File: src/rtl/sad_pkg.sv
// Shared constants and FSM encoding for the windowed sum-of-absolute-differences block.
package sad_pkg;
    localparam int DIFF_W      = 13;
    localparam int WIN_LEN_DEF = 16;
    localparam int ACC_W_DEF   = 17;

    typedef enum logic [1:0] {
        ST_IDLE  = 2'd0,
        ST_ACCUM = 2'd1,
        ST_DRAIN = 2'd2,
        ST_HOLD  = 2'd3
    } sad_state_t;
endpackage

File: src/rtl/abs13_stage.sv
// Stage 1: magnitude of a signed difference, registered together with its valid bit.
module abs13_stage
    import sad_pkg::*;
(
    input  logic              clk,
    input  logic              rst_n,
    input  logic              i_en,
    input  logic              i_clr,
    input  logic [DIFF_W-1:0] i_diff,
    output logic [DIFF_W-1:0] o_mag,
    output logic              o_valid
);
    logic [DIFF_W-1:0] w_mag;

    // -4096 negates to bit pattern 1000..0, which read unsigned is exactly 4096.
    assign w_mag = i_diff[DIFF_W-1] ? (~i_diff + DIFF_W'(1)) : i_diff;

    always_ff @(posedge clk or negedge rst_n) begin
        if (!rst_n) begin
            o_mag   <= '0;
            o_valid <= 1'b0;
        end else if (i_clr) begin
            o_valid <= 1'b0;
        end else begin
            o_valid <= i_en;
            if (i_en) o_mag <= w_mag;
        end
    end
endmodule

File: src/rtl/diff_sad_accum.sv
// Accumulates |in_diff| over WIN_LEN accepted samples and holds the sum until taken.
//  state    | meaning
//  ST_IDLE  | empty window, count=0, acc=0, ready for first sample
//  ST_ACCUM | window in progress, accepting samples
//  ST_DRAIN | last sample accepted, waiting for its magnitude to be added
//  ST_HOLD  | result valid on out_sad until handshake
module diff_sad_accum
    import sad_pkg::*;
#(
    parameter int WIN_LEN = WIN_LEN_DEF,
    parameter int ACC_W   = ACC_W_DEF
) (
    input  logic              clk,
    input  logic              rst_n,
    input  logic              in_valid,
    input  logic [DIFF_W-1:0] in_diff,
    output logic              in_ready,
    input  logic              flush,
    output logic              out_valid,
    input  logic              out_ready,
    output logic [ACC_W-1:0]  out_sad
);
    localparam int CNT_W = $clog2(WIN_LEN + 1);

    sad_state_t        r_state;
    sad_state_t        w_next;
    logic [CNT_W-1:0]  r_count;
    logic [ACC_W-1:0]  r_acc;
    logic              r_live;
    logic [DIFF_W-1:0] w_s1_mag;
    logic              w_s1_valid;
    logic              w_accept;
    logic              w_handshake;
    logic              w_last;

    assign w_accept    = in_valid && in_ready && !flush;
    assign w_handshake = (r_state == ST_HOLD) && out_ready;
    assign w_last      = (r_count == CNT_W'(WIN_LEN - 1));

    abs13_stage u_abs (
        .clk     (clk),
        .rst_n   (rst_n),
        .i_en    (w_accept),
        .i_clr   (flush),
        .i_diff  (in_diff),
        .o_mag   (w_s1_mag),
        .o_valid (w_s1_valid)
    );

    always_ff @(posedge clk or negedge rst_n) begin
        if (!rst_n) r_state <= ST_IDLE;
        else        r_state <= w_next;
    end

    always_comb begin
        w_next = r_state;
        if (flush) begin
            w_next = ST_IDLE;
        end else begin
            case (r_state)
                ST_IDLE:  if (w_accept) w_next = ST_ACCUM;
                ST_ACCUM: if (w_accept && w_last) w_next = ST_DRAIN;
                ST_DRAIN: if (!w_s1_valid) w_next = ST_HOLD;
                ST_HOLD:  if (out_ready) w_next = ST_IDLE;
                default:  w_next = ST_IDLE;
            endcase
        end
    end

    always_comb begin
        in_ready  = r_live && ((r_state == ST_IDLE) || (r_state == ST_ACCUM));
        out_valid = (r_state == ST_HOLD);
    end

    // Holds in_ready low during reset and releases it on the first edge afterwards.
    always_ff @(posedge clk or negedge rst_n) begin
        if (!rst_n) r_live <= 1'b0;
        else        r_live <= 1'b1;
    end

    always_ff @(posedge clk or negedge rst_n) begin
        if (!rst_n) begin
            r_count <= '0;
            r_acc   <= '0;
        end else if (flush || w_handshake) begin
            r_count <= '0;
            r_acc   <= '0;
        end else begin
            if (w_accept)   r_count <= r_count + CNT_W'(1);
            if (w_s1_valid) r_acc   <= r_acc + ACC_W'(w_s1_mag);
        end
    end

    assign out_sad = r_acc;
endmodule

File: config.mk
export PLATFORM = asap7
export DESIGN_NAME = diff_sad_accum
export DESIGN_NICKNAME = d
export VERILOG_FILES = /design/src/rtl/sad_pkg.sv /design/src/rtl/abs13_stage.sv /design/src/rtl/diff_sad_accum.sv
export SDC_FILE = /design/constraint.sdc
export NUM_CORES = 1
export LEC_CHECK = 0
export ABC_AREA = 0
export BUFFER_PORTS_ARGS = -buffer_cell BUFx2_ASAP7_75t_R
export CELL_PAD_IN_SITES_DETAIL_PLACEMENT = 0
export CELL_PAD_IN_SITES_GLOBAL_PLACEMENT = 1
export CORE_MARGIN = 0.75
export CORE_UTILIZATION = 40
export CORNER = WC
export DETAILED_ROUTE_END_ITERATION = 8
export PLACE_DENSITY_LB_ADDON = 0.1
export SYNTH_ARGS = -nofsm -noshare
export SYNTH_HDL_FRONTEND = slang
export SYNTH_SLANG_ARGS = --single-unit
File: constraint.sdc
# times in ps, capacitances in fF
create_clock -name clk -period 550 [get_ports clk]
set_input_delay 82.5 -clock clk [delete_from_list [all_inputs] [get_ports clk]]
set_output_delay 82.5 -clock clk [all_outputs]
set_load 2 [all_outputs]
==> reports/metrics.csv, run 1 <==
stage,metric,value,unit
run_status,outcome,finished clean,
sta,min_period,525,ps
clock_network,clk_pin_slew,52,ps
logic_synthesis,postSynthCellCount,298,
clock_network,cts.sinks,39,
route,drt_wl_total,693,µm
worst_setup_path,timing_worst_setup_path_type,reg2reg,
sta,setup_tns,0,ps
route,drt_iter0_drc,35,
worst_setup_path,worstPathMaxFanout,4,
cells_and_area,antenna_cells,0,
pwr,powerDensity,3240,nW/µm²
cells_and_area,final_cell_mix,"BUFx2, TIEHIx1, DFFASRHQNx1",
logic_synthesis,yosys.area_share.adder,3.74,%
route,ant_nets,0,
logic_synthesis,seq_area_frac_synth,36.5,%
sta,fmax,1910,MHz
sta,hold_viol,0,
sta,worst_pin_slew,176,ps
placement,place_congestion,0.533,
floorplan,num_rows,37,
global_routing,grt_usage,6.47,%
floorplan,die-height,11.6,µm
worst_setup_path,worst_path_most_repeated_cell,MAJx2,
clock_network,clk_latency,78,ps
logic_synthesis,yosysWarnings,1,
logic_synthesis,synth-simple-area-share,23.1,%
floorplan,die_w,11.6,µm
sta,max_slew_margin,45.1,%
cells_and_area,area_growth,16.5,%
sta,skew,8.20,ps
sta,worst_slack,25.2,ps
placement,port_buffers,36,
logic_synthesis,syn_area,40.5,µm²
placement,hpwl,546,µm
clock_network,htreeDepth,2,
logic_synthesis,synth_xor_area_share,10.0,%
route,dr.pass1.iters,5,
pwr,vdd_drop_max,0.953,mV
sta,setup_violations,0,
worst_setup_path,arrival,577,ps
min_path,hold_path_class,in2async,
logic_synthesis,syn_avg_cell_area,0.136,µm²
sta,maxSlewViolCount,0,
placement,postPlaceCellArea,46.8,µm²
route,via_count,2762,
logic_synthesis,synth_comb_area_leader,simple AND/OR/NAND/NOR gates,
logic_synthesis,synth.distinct_cells,32,
sta,rsz0062_at_grt,false,
run,maxCapViolations,0,
floorplan,start_util,40.4,%
global_routing,grt.overflow.total,0,
global_routing,grt_pass1_wl,1150,µm
route,avgViaCountPerCell,6.12,
cells_and_area,drive_above_1_share,38.7,%
clock_network,clockRootBuffer,BUFx2,
clock_network,tritoncts,done,
worst_setup_path,rr_worst_depth,9,
floorplan,io_pins,37,
clock_network,clock_path_buffers,2,
clock_network,cts_inserted_buffers,5,
worst_setup_path,path_cells,INVx1 -> FAx1 -> MAJx2 -> MAJx2 -> NOR3x1 -> OA21x2 -> OR4x1 -> NAND3x1 -> AND3x1,
worst_setup_path,slowest_stage,DFFASRHQNx1,
clock_network,cts_setup_buffers,0,
worst_setup_path,cp.required,602,ps
worst_setup_path,slowest_delay,102,ps
worst_setup_path,startpoint_type,flop,
floorplan,coreArea,100,µm²
worst_setup_path,crit_path_end_kind,flop,
sta,period_share,95.4,%
route,post_drt_wl_per_cell,1.54,µm
placement,place_ws,30.0,ps
route,drc_errors,0,
global_routing,grt_max_degree,26,
cells_and_area,final_common_cell,BUFx2,
clock_network,cts_resized,0,
cells_and_area,nets,397,
cells_and_area,fin_area,47.3,µm²
clock_network,cts_hold_buf,0,
logic_synthesis,ys_seq_elements,39,
global_routing,grt_pass1_vias,2595,
pwr,p_leak,487,nW
logic_synthesis,synth_compound_area_share,20.2,%
floorplan,fp.dieArea,134,µm²
[flip-flops by register name, indices dropped and copies added (netlist names)]
register	cells
out_sad	17
r_live	1
r_state	2
u_abs.o_valid	1
r_count	5
u_abs.o_mag	13
[worst paths after layout]
kind                           startpoint              end  slack [ps]
max                        u_abs.o_mag[1]      out_sad[10]          25
min                                 rst_n      out_sad[13]          24
max reg2reg                u_abs.o_mag[1]      out_sad[10]          25
min reg2reg                    r_state[1]       r_state[1]          99
max in group asynchronous           rst_n       out_sad[7]         378
min in group clk              in_diff[11]  u_abs.o_mag[12]          32
[cell type report]
class,count,area [µm²]
clock buffer,6,0.437
fill,561,53.1
inverter,29,1.28
multi-input combinational,212,23.1
sequential,39,14.8
tap,74,2.16
tie,40,1.75
timing repair buffer,51,3.72
[metrics by stage]
step	std cells	total power, mW	utilization [%]	hold WS, ps
global placement	445	0.127	46.7	100
detailed placement	445	0.127	46.7	101
floorplan	337	0.115	-	54.3
global route	451	0.160	47.1	27.7
finish	451	0.153	47.1	23.7
CTS	451	0.154	47.1	26.3
[critical path, delay by kind of cell (launching register included)]
kind | cells | cell delay [ps]
AO/OA/AOI/OAI | 1 | 47
buffers and inverters | 1 | 33
AND/OR/NAND/NOR | 4 | 168
flip-flops | 1 | 102
adder cells (fa/ha/maj) | 3 | 149
[cell families (layout without fill, tap and decap cells)]
group,Yosys count,count (layout)
other cells,1,40
simple gates,103,103
buf+inv,46,86
fa+ha+maj,11,11
compound gates,73,73
flops,39,39
xor+xnor,25,25
[per-layer routing]
layer  global-route usage (%)  routed length [µm]
M7                          0                   0
M4                       1.55                  35
M2                       15.7                 318
M5                       1.79                  16
M3                       12.7                 322
M6                          0                   0
[cell usage after synthesis, drive strengths merged]
cell type / instances / area, µm²
AOI211: 3 / 0.525
MAJ: 10 / 1.31
NAND3: 1 / 0.160
OR5: 2 / 0.233
OA21: 20 / 2.04
AO21: 11 / 0.991
INV: 29 / 1.28
XNOR2: 13 / 2.13
OAI21: 19 / 2.22
DFFASRHQN: 39 / 14.8
AND3: 19 / 1.68
NOR3: 1 / 0.160
OA222: 1 / 0.175
OA211: 6 / 0.700
OR3: 16 / 1.40
AOI21: 12 / 1.40
OR2: 12 / 1.05
TIEHI: 1 / 0.0437
OR4: 6 / 0.612
OAI22: 1 / 0.146
NAND2: 24 / 2.10
AND2: 14 / 1.22
AND4: 3 / 0.306
NOR2: 5 / 0.437
XOR2: 12 / 1.92
FA: 1 / 0.204
BUF: 17 / 1.31
[power by group]
part           switching (mW)  internal (mW)  total, mW
clock                  0.0195        0.00869     0.0282
sequential            0.00669         0.0531     0.0599
combinational          0.0314         0.0331     0.0650
total                  0.0576         0.0950      0.153
Note: power is estimated with default switching activity, not from simulation.
==> run 2: changes to the inputs <==
--- a/config.mk
+++ b/config.mk
@@ -16,4 +16,6 @@
 export PLACE_DENSITY_LB_ADDON = 0.1
 export SYNTH_ARGS = -nofsm -noshare
 export SYNTH_HDL_FRONTEND = slang
+export SYNTH_HIERARCHICAL = 1
+export SYNTH_MINIMUM_KEEP_SIZE = 0
 export SYNTH_SLANG_ARGS = --single-unit
==> run 2 against run 1 <==
Net effect: maximum frequency is 3.2% higher; critical path depth is 1 higher; hold slack worse by 9.2 ps; area after synthesis is 14% higher; sequential cell count stayed put; sequential power is 2% higher; combinational power is 42% higher; via count is 18% higher; sequential share of layout area is 3.2 points lower; first-iteration DRC count is 20% higher; final cell count is 12% higher; utilization is 0.27 points lower; critical endpoint is now out_sad[12]; highest routed layer unchanged.
==> reports/metrics.csv, run 2 <==
stage,metric,value,unit
run_status,outcome,finished clean,
cells_and_area,ff_latch_area,14.8,µm²
global_routing,grt_usage,7.50,%
sta,min_period,509,ps
route,avgViaCountPerCell,6.46,
clock_network,clockRootBuffer,BUFx4,
logic_synthesis,synthTopCellsByCount,"INVx1, DFFASRHQNx1, AND3x1",
route,drt_iter0_drc,42,
logic_synthesis,synth.distinct_cells,43,
logic_synthesis,synth.most_common_cell,INVx1,
clock_network,clock_path_buffers,2,
clock_network,cts_setup_buffers,0,
clock_network,htreeDepth,2,
sta,setup_violations,0,
pwr,powerDensity,3640,nW/µm²
worst_setup_path,crit_path_end_kind,flop,
floorplan,die_w,12.2,µm
cells_and_area,drive_above_1_share,36.5,%
worst_setup_path,arrival,563,ps
global_routing,grt_pass1_vias,3087,
logic_synthesis,yosys.area.top_type,DFFASRHQNx1,
cells_and_area,final_cell_mix,"BUFx2, INVx1, TIEHIx1",
run,maxCapViolations,0,
cells_and_area,nets,443,
logic_synthesis,postSynthCellCount,349,
clock_network,cts.sinks,39,
clock_network,clk_pin_slew,38,ps
clock_network,clk_latency,83,ps
clock_network,cts_resized,0,
floorplan,io_pins,37,
worst_setup_path,cp.required,605,ps
logic_synthesis,syn_area,46.2,µm²
worst_setup_path,startpoint_type,flop,
floorplan,fp.dieArea,150,µm²
worst_setup_path,ff2ff_setup_slack,41,ps
global_routing,grt_max_degree,32,
logic_synthesis,yosys-top-cells-area,"DFFASRHQNx1, XNOR2x2, OA21x2",
sta,rsz0062_at_grt,false,
route,drc_errors,0,
floorplan,die-height,12.2,µm
sta,fmax,1970,MHz
logic_synthesis,ys_seq_elements,39,
worst_setup_path,timing_worst_setup_path_type,reg2reg,
placement,hpwl,689,µm
cells_and_area,multi_input_area,27.5,µm²
route,ant_nets,0,
sta,worst_pin_slew,217,ps
route,dr.pass1.iters,3,
cells_and_area,area_growth,14.2,%
cells_and_area,fillers,619,
clock_network,tritoncts,done,
floorplan,coreArea,113,µm²
cells_and_area,antenna_cells,0,
global_routing,grt.overflow.total,0,
logic_synthesis,ys.flop_type,DFFASRHQNx1,
global_routing,grt_pass1_wl,1470,µm
sta,skew,5.20,ps
route,post_drt_wl_per_cell,1.73,µm
cells_and_area,final_common_cell,BUFx2,
route,via_count,3250,
pwr,vdd_drop_max,1.51,mV
sta,setup_tns,0,ps
clock_network,cts_inserted_buffers,5,
logic_synthesis,async_flop_share,100,%
floorplan,num_rows,39,
placement,place_congestion,0.577,
logic_synthesis,syn_avg_cell_area,0.132,µm²
logic_synthesis,seq_area_frac_synth,32.0,%
cells_and_area,finalCoreUtilization,46.8,%
logic_synthesis,synth_top_area_share,32.0,%
worst_setup_path,worstPathMaxFanout,4,
sta,period_share,92.5,%
clock_network,cts_hold_buf,0,
cells_and_area,largest_reg_flops,17,
sta,hold_viol,0,
sta,maxSlewViolCount,0,
route,drt_wl_total,868,µm
pwr,p_leak,547,nW
placement,port_buffers,36,
logic_synthesis,yosysWarnings,33,
floorplan,start_util,41.0,%
min_path,hold_path_class,in2reg,
sta,max_slew_margin,32.3,%
[run 2: cell types whose count changed after synthesis, moves of 6 or more]
| cell | previous run | this run |
|---|---|---|
| OAI21x1 | 19 | 13 |
| XNOR2x2 | 10 | 20 |
| INVx1 | 28 | 44 |
| AND2x2 | 14 | 21 |
| OR2x2 | 12 | 5 |
| INVx2 | 1 | 7 |
| AO21x1 | 9 | 21 |
| MAJx2 | 10 | 4 |
| BUFx2 | 16 | 10 |
| XOR2x2 | 12 | 3 |
[run 2: cell families after synthesis]
logic type	synth area share (%)
compound gates	25.6
xor+xnor	10.6
fa+ha+maj	1.58
buf+inv	8.24
flops	32.0
other cells	0.190
simple gates	21.7
[run 2: worst paths after layout]
path / end / cells past startpoint / from
worst max-delay path: out_sad[12] / 10 / out_sad[0]
max in group asynchronous: out_sad[5] / 2 / rst_n
worst min-delay path: r_state[0] / 2 / flush
min in group asynchronous: r_count[1] / 1 / rst_n
worst min register to register: r_count[4] / 1 / r_count[4]
worst max register to register: out_sad[12] / 10 / out_sad[0]
[run 2: layout make-up]
cell class	count	area share, %
clock inverters	3	0.442
well taps	78	4.31
inverters	52	4.56
flip-flops and latches	39	28.0
tie cells	40	3.32
clock buffers	5	0.968
multi-input cells	241	52.1
repair buffers	45	6.22
[run 2: stage by stage]
stage	hold slack [ps]	area [µm²]	std cells	setup WS, ps	total power [mW]
2_1_floorplan	54.3	47.8	387	56.9	0.142
3_3_place_gp	82.0	52.0	495	46.9	0.155
3_5_place_dp	82.9	52.0	495	40.2	0.155
4_1_cts	12.2	52.7	503	40.9	0.194
5_1_grt	13.0	52.7	503	22.4	0.202
6_report	14.6	52.7	503	41.4	0.192
[run 2: routing by layer]
metal / track usage, % / routed length (µm) / vias to the layer above
M5: 1.94 / 23 / 0
M3: 14.9 / 422 / 96
M2: 18.3 / 384 / 1839
M4: 1.50 / 37 / 23
M6: 0 / 0 / 0
M1: - / - / 1292
M7: 0 / 0 / -
[run 2: worst max-delay path: stages, from the launching register on]
cell and delay [ps]:
DFFASRHQNx1 98, INVx2 22, AND2x2 36, FAx1 42, INVx1 27, MAJx2 46, MAJx2 47, AO21x1 50
AND4x1 40, OR3x1 50, NAND3x1 23
[run 2: report_power, final]
group,total [mW],leakage [nW],switching [mW],internal [mW]
logic,0.0925,454,0.0486,0.0434
registers,0.0611,81.2,0.00430,0.0567
clock network,0.0385,11.8,0.0237,0.0148
total,0.192,547,0.0765,0.115
==> run 3: changes to the inputs <==
--- a/config.mk
+++ b/config.mk
@@ -5,8 +5,9 @@
 export SDC_FILE = /design/constraint.sdc
 export NUM_CORES = 1
 export LEC_CHECK = 0
-export ABC_AREA = 0
+export ABC_AREA = 1
 export BUFFER_PORTS_ARGS = -buffer_cell BUFx2_ASAP7_75t_R
+export CAP_MARGIN = 30
 export CELL_PAD_IN_SITES_DETAIL_PLACEMENT = 0
 export CELL_PAD_IN_SITES_GLOBAL_PLACEMENT = 1
 export CORE_MARGIN = 0.75
==> run 3 against run 2 <==
Net effect: utilization fell by 0.36 points; sequential share of layout area rose by 0.51 points; clock power rose by 1%; final cell count rose by 0.20%; hold slack improved by 4.6 ps; largest cell class unchanged; sequential cell count did not move; critical path type unchanged.
==> reports/metrics.csv, run 3 <==
stage,metric,value,unit
placement,hpwl,656,µm
sta,skew,9.73,ps
worst_setup_path,slowest_stage,DFFASRHQNx1,
clock_network,cts_setup_buffers,0,
route,drt_wl_total,797,µm
placement,place_ws,90.2,ps
cells_and_area,final_cell_mix,"INVx1, BUFx2, TIEHIx1",
route,via_count,2903,
worst_setup_path,worstPathMaxFanout,9,
worst_setup_path,endpoint,out_sad[14],
run,maxCapViolations,0,
run_status,outcome,finished clean,
worst_setup_path,cp.required,608,ps
cells_and_area,largest_reg_flops,17,
logic_synthesis,synthTopCellsByCount,"INVx1, DFFASRHQNx1, NAND2x1, NOR2x1, OAI21x1",
sta,min_period,471,ps
route,drt-m2-wl,357,µm
cells_and_area,final_common_cell,INVx1,
pwr,p_leak,537,nW
placement,postPlaceCellArea,51.0,µm²
cells_and_area,stdcell_count,504,
logic_synthesis,syn_area,45.0,µm²
logic_synthesis,synth.distinct_cells,34,
global_routing,grt_usage,7.01,%
sta,worst_pin_slew,241,ps
cells_and_area,nets,444,
route,post_drt_wl_per_cell,1.58,µm
global_routing,grt.overflow.total,0,
clock_network,htreeDepth,2,
min_path,worstHoldPathCells,3,
sta,maxSlewViolCount,0,
worst_setup_path,crit_cells,8,
sta,hold_viol,0,
worst_setup_path,crit_path_start,r_state[0],
logic_synthesis,yosysWarnings,33,
sta,rsz0062_at_grt,false,
cells_and_area,finalCoreUtilization,46.5,%
min_path,hold_path_class,in2reg,
route,avgViaCountPerCell,5.76,
pwr,total_power,0.201,mW
route,m3_length,390,µm
worst_setup_path,crit_buf_inv,1,
placement,placed_cells,496,
cells_and_area,fillers,678,
cells_and_area,area_growth,15.1,%
pwr,vdd_drop_max,1.23,mV
worst_setup_path,rr_worst_depth,8,
worst_setup_path,cpLargestDelayFamily,simple AND/OR/NAND/NOR gates,
logic_synthesis,seq_area_frac_synth,32.9,%
clock_network,cts_inserted_buffers,5,
cells_and_area,fin_area,51.8,µm²
worst_setup_path,arrival,529,ps
worst_setup_path,ff2ff_setup_slack,79,ps
clock_network,clockRootBuffer,BUFx2,
sta,fmax,2120,MHz
floorplan,coreArea,111,µm²
route,drc_errors,0,
route,dr.pass1.iters,2,
worst_setup_path,slowest_delay,141,ps
sta,worst_slack,79.2,ps
worst_setup_path,startpoint_type,flop,
global_routing,grt_max_degree,34,
logic_synthesis,syn_avg_cell_area,0.130,µm²
global_routing,grt_pass1_vias,2816,
floorplan,start_util,40.4,%
logic_synthesis,ys_seq_elements,39,
floorplan,die-height,12.1,µm
placement,place_congestion,0.574,
logic_synthesis,synth.most_common_cell,INVx1,
worst_setup_path,worstReg2RegEnd,out_sad[14],
logic_synthesis,yosys-top-cells-area,"DFFASRHQNx1, NAND2x1, NOR2x1",
floorplan,io_pins,37,
sta,setup_violations,0,
floorplan,die_w,12.1,µm
worst_setup_path,r2r-start,r_state[0],
route,ant_nets,0,
floorplan,fp.dieArea,147,µm²
logic_synthesis,ys.flop_type,DFFASRHQNx1,
placement,port_buffers,36,
sta,holdWs,19.1,ps
clock_network,tritoncts,done,
global_routing,grt_pass1_wl,1320,µm
clock_network,clock_path_buffers,2,
clock_network,cts.sinks,39,
route,m4_wirelength,29,µm
sta,period_share,85.6,%
logic_synthesis,async_flop_share,100,%
worst_setup_path,timing_worst_setup_path_type,reg2reg,
cells_and_area,antenna_cells,0,
cells_and_area,drive_above_1_share,31.7,%
worst_setup_path,path_cells,NOR2x2 -> AO21x1 -> NOR2x2 -> INVx4 -> NAND2x1 -> AOI21x1 -> AND2x2 -> NOR2x2,
clock_network,cts_hold_buf,0,
clock_network,clk_latency,86,ps
logic_synthesis,postSynthCellCount,347,
clock_network,clk_pin_slew,65,ps
worst_setup_path,worst_path_most_repeated_cell,NOR2x2,
worst_setup_path,crit_path_end_kind,flop,
logic_synthesis,yosys.area.top_type,DFFASRHQNx1,
floorplan,num_rows,39,
sta,setup_tns,0,ps
route,drt_iter0_drc,72,
pwr,powerDensity,3870,nW/µm²
sta,max_slew_margin,24.8,%
logic_synthesis,synth_top_area_share,32.9,%
clock_network,cts_resized,0,
run 3: final cells by class:
cell class	count	area (µm²)	share of cell area (%)
multi-input cells	231	26.1	50.3
flip-flops and latches	39	14.8	28.5
inverters	67	3.19	6.17
repair buffers	41	2.99	5.77
well taps	78	2.27	4.39
tie cells	40	1.75	3.38
clock buffers	6	0.569	1.10
clock inverters	2	0.175	0.338
run 3: kinds of logic (layout without fill, tap and decap cells):
kind of cell	Yosys count	count (layout)	share of synthesized area (%)
xor gates and xnor gates	34	34	12.2
and+or+nand+nor	110	110	23.6
adders and majority gates	3	3	1.04
other	2	40	0.194
DFF	39	39	32.9
AOI/OAI and AO/OA	84	84	21.0
buffers and inverters	75	116	9.04
run 3: routing by layer:
metal	vias to the layer above	part of all wire, %	GRT usage, %
M1	1185	-	-
M2	1629	45	16.7
M3	69	49	13.8
M4	20	3.6	1.76
M5	0	2.5	1.93
M6	0	0	0
M7	-	0	0
run 3: power breakdown:
part	switching (mW)	total [mW]	internal (mW)
logic	0.0537	0.0974	0.0432
clock network	0.0241	0.0390	0.0150
registers	0.00652	0.0641	0.0576
total	0.0843	0.201	0.116
run 3: worst min-delay path by stage:
stage	start	end
after floorplan	rst_n	out_sad[0]
after global placement	out_sad[15]	out_sad[15]
after detailed placement	out_sad[15]	out_sad[15]
after CTS	in_diff[11]	u_abs/o_mag[11]
after global routing	in_diff[11]	u_abs/o_mag[11]
final	in_diff[11]	u_abs/o_mag[11]
run 3: tightest hold or removal path, stage by stage:
cell and delay (ps):
BUFx2 26, AOI21x1 18, AOI21x1 14
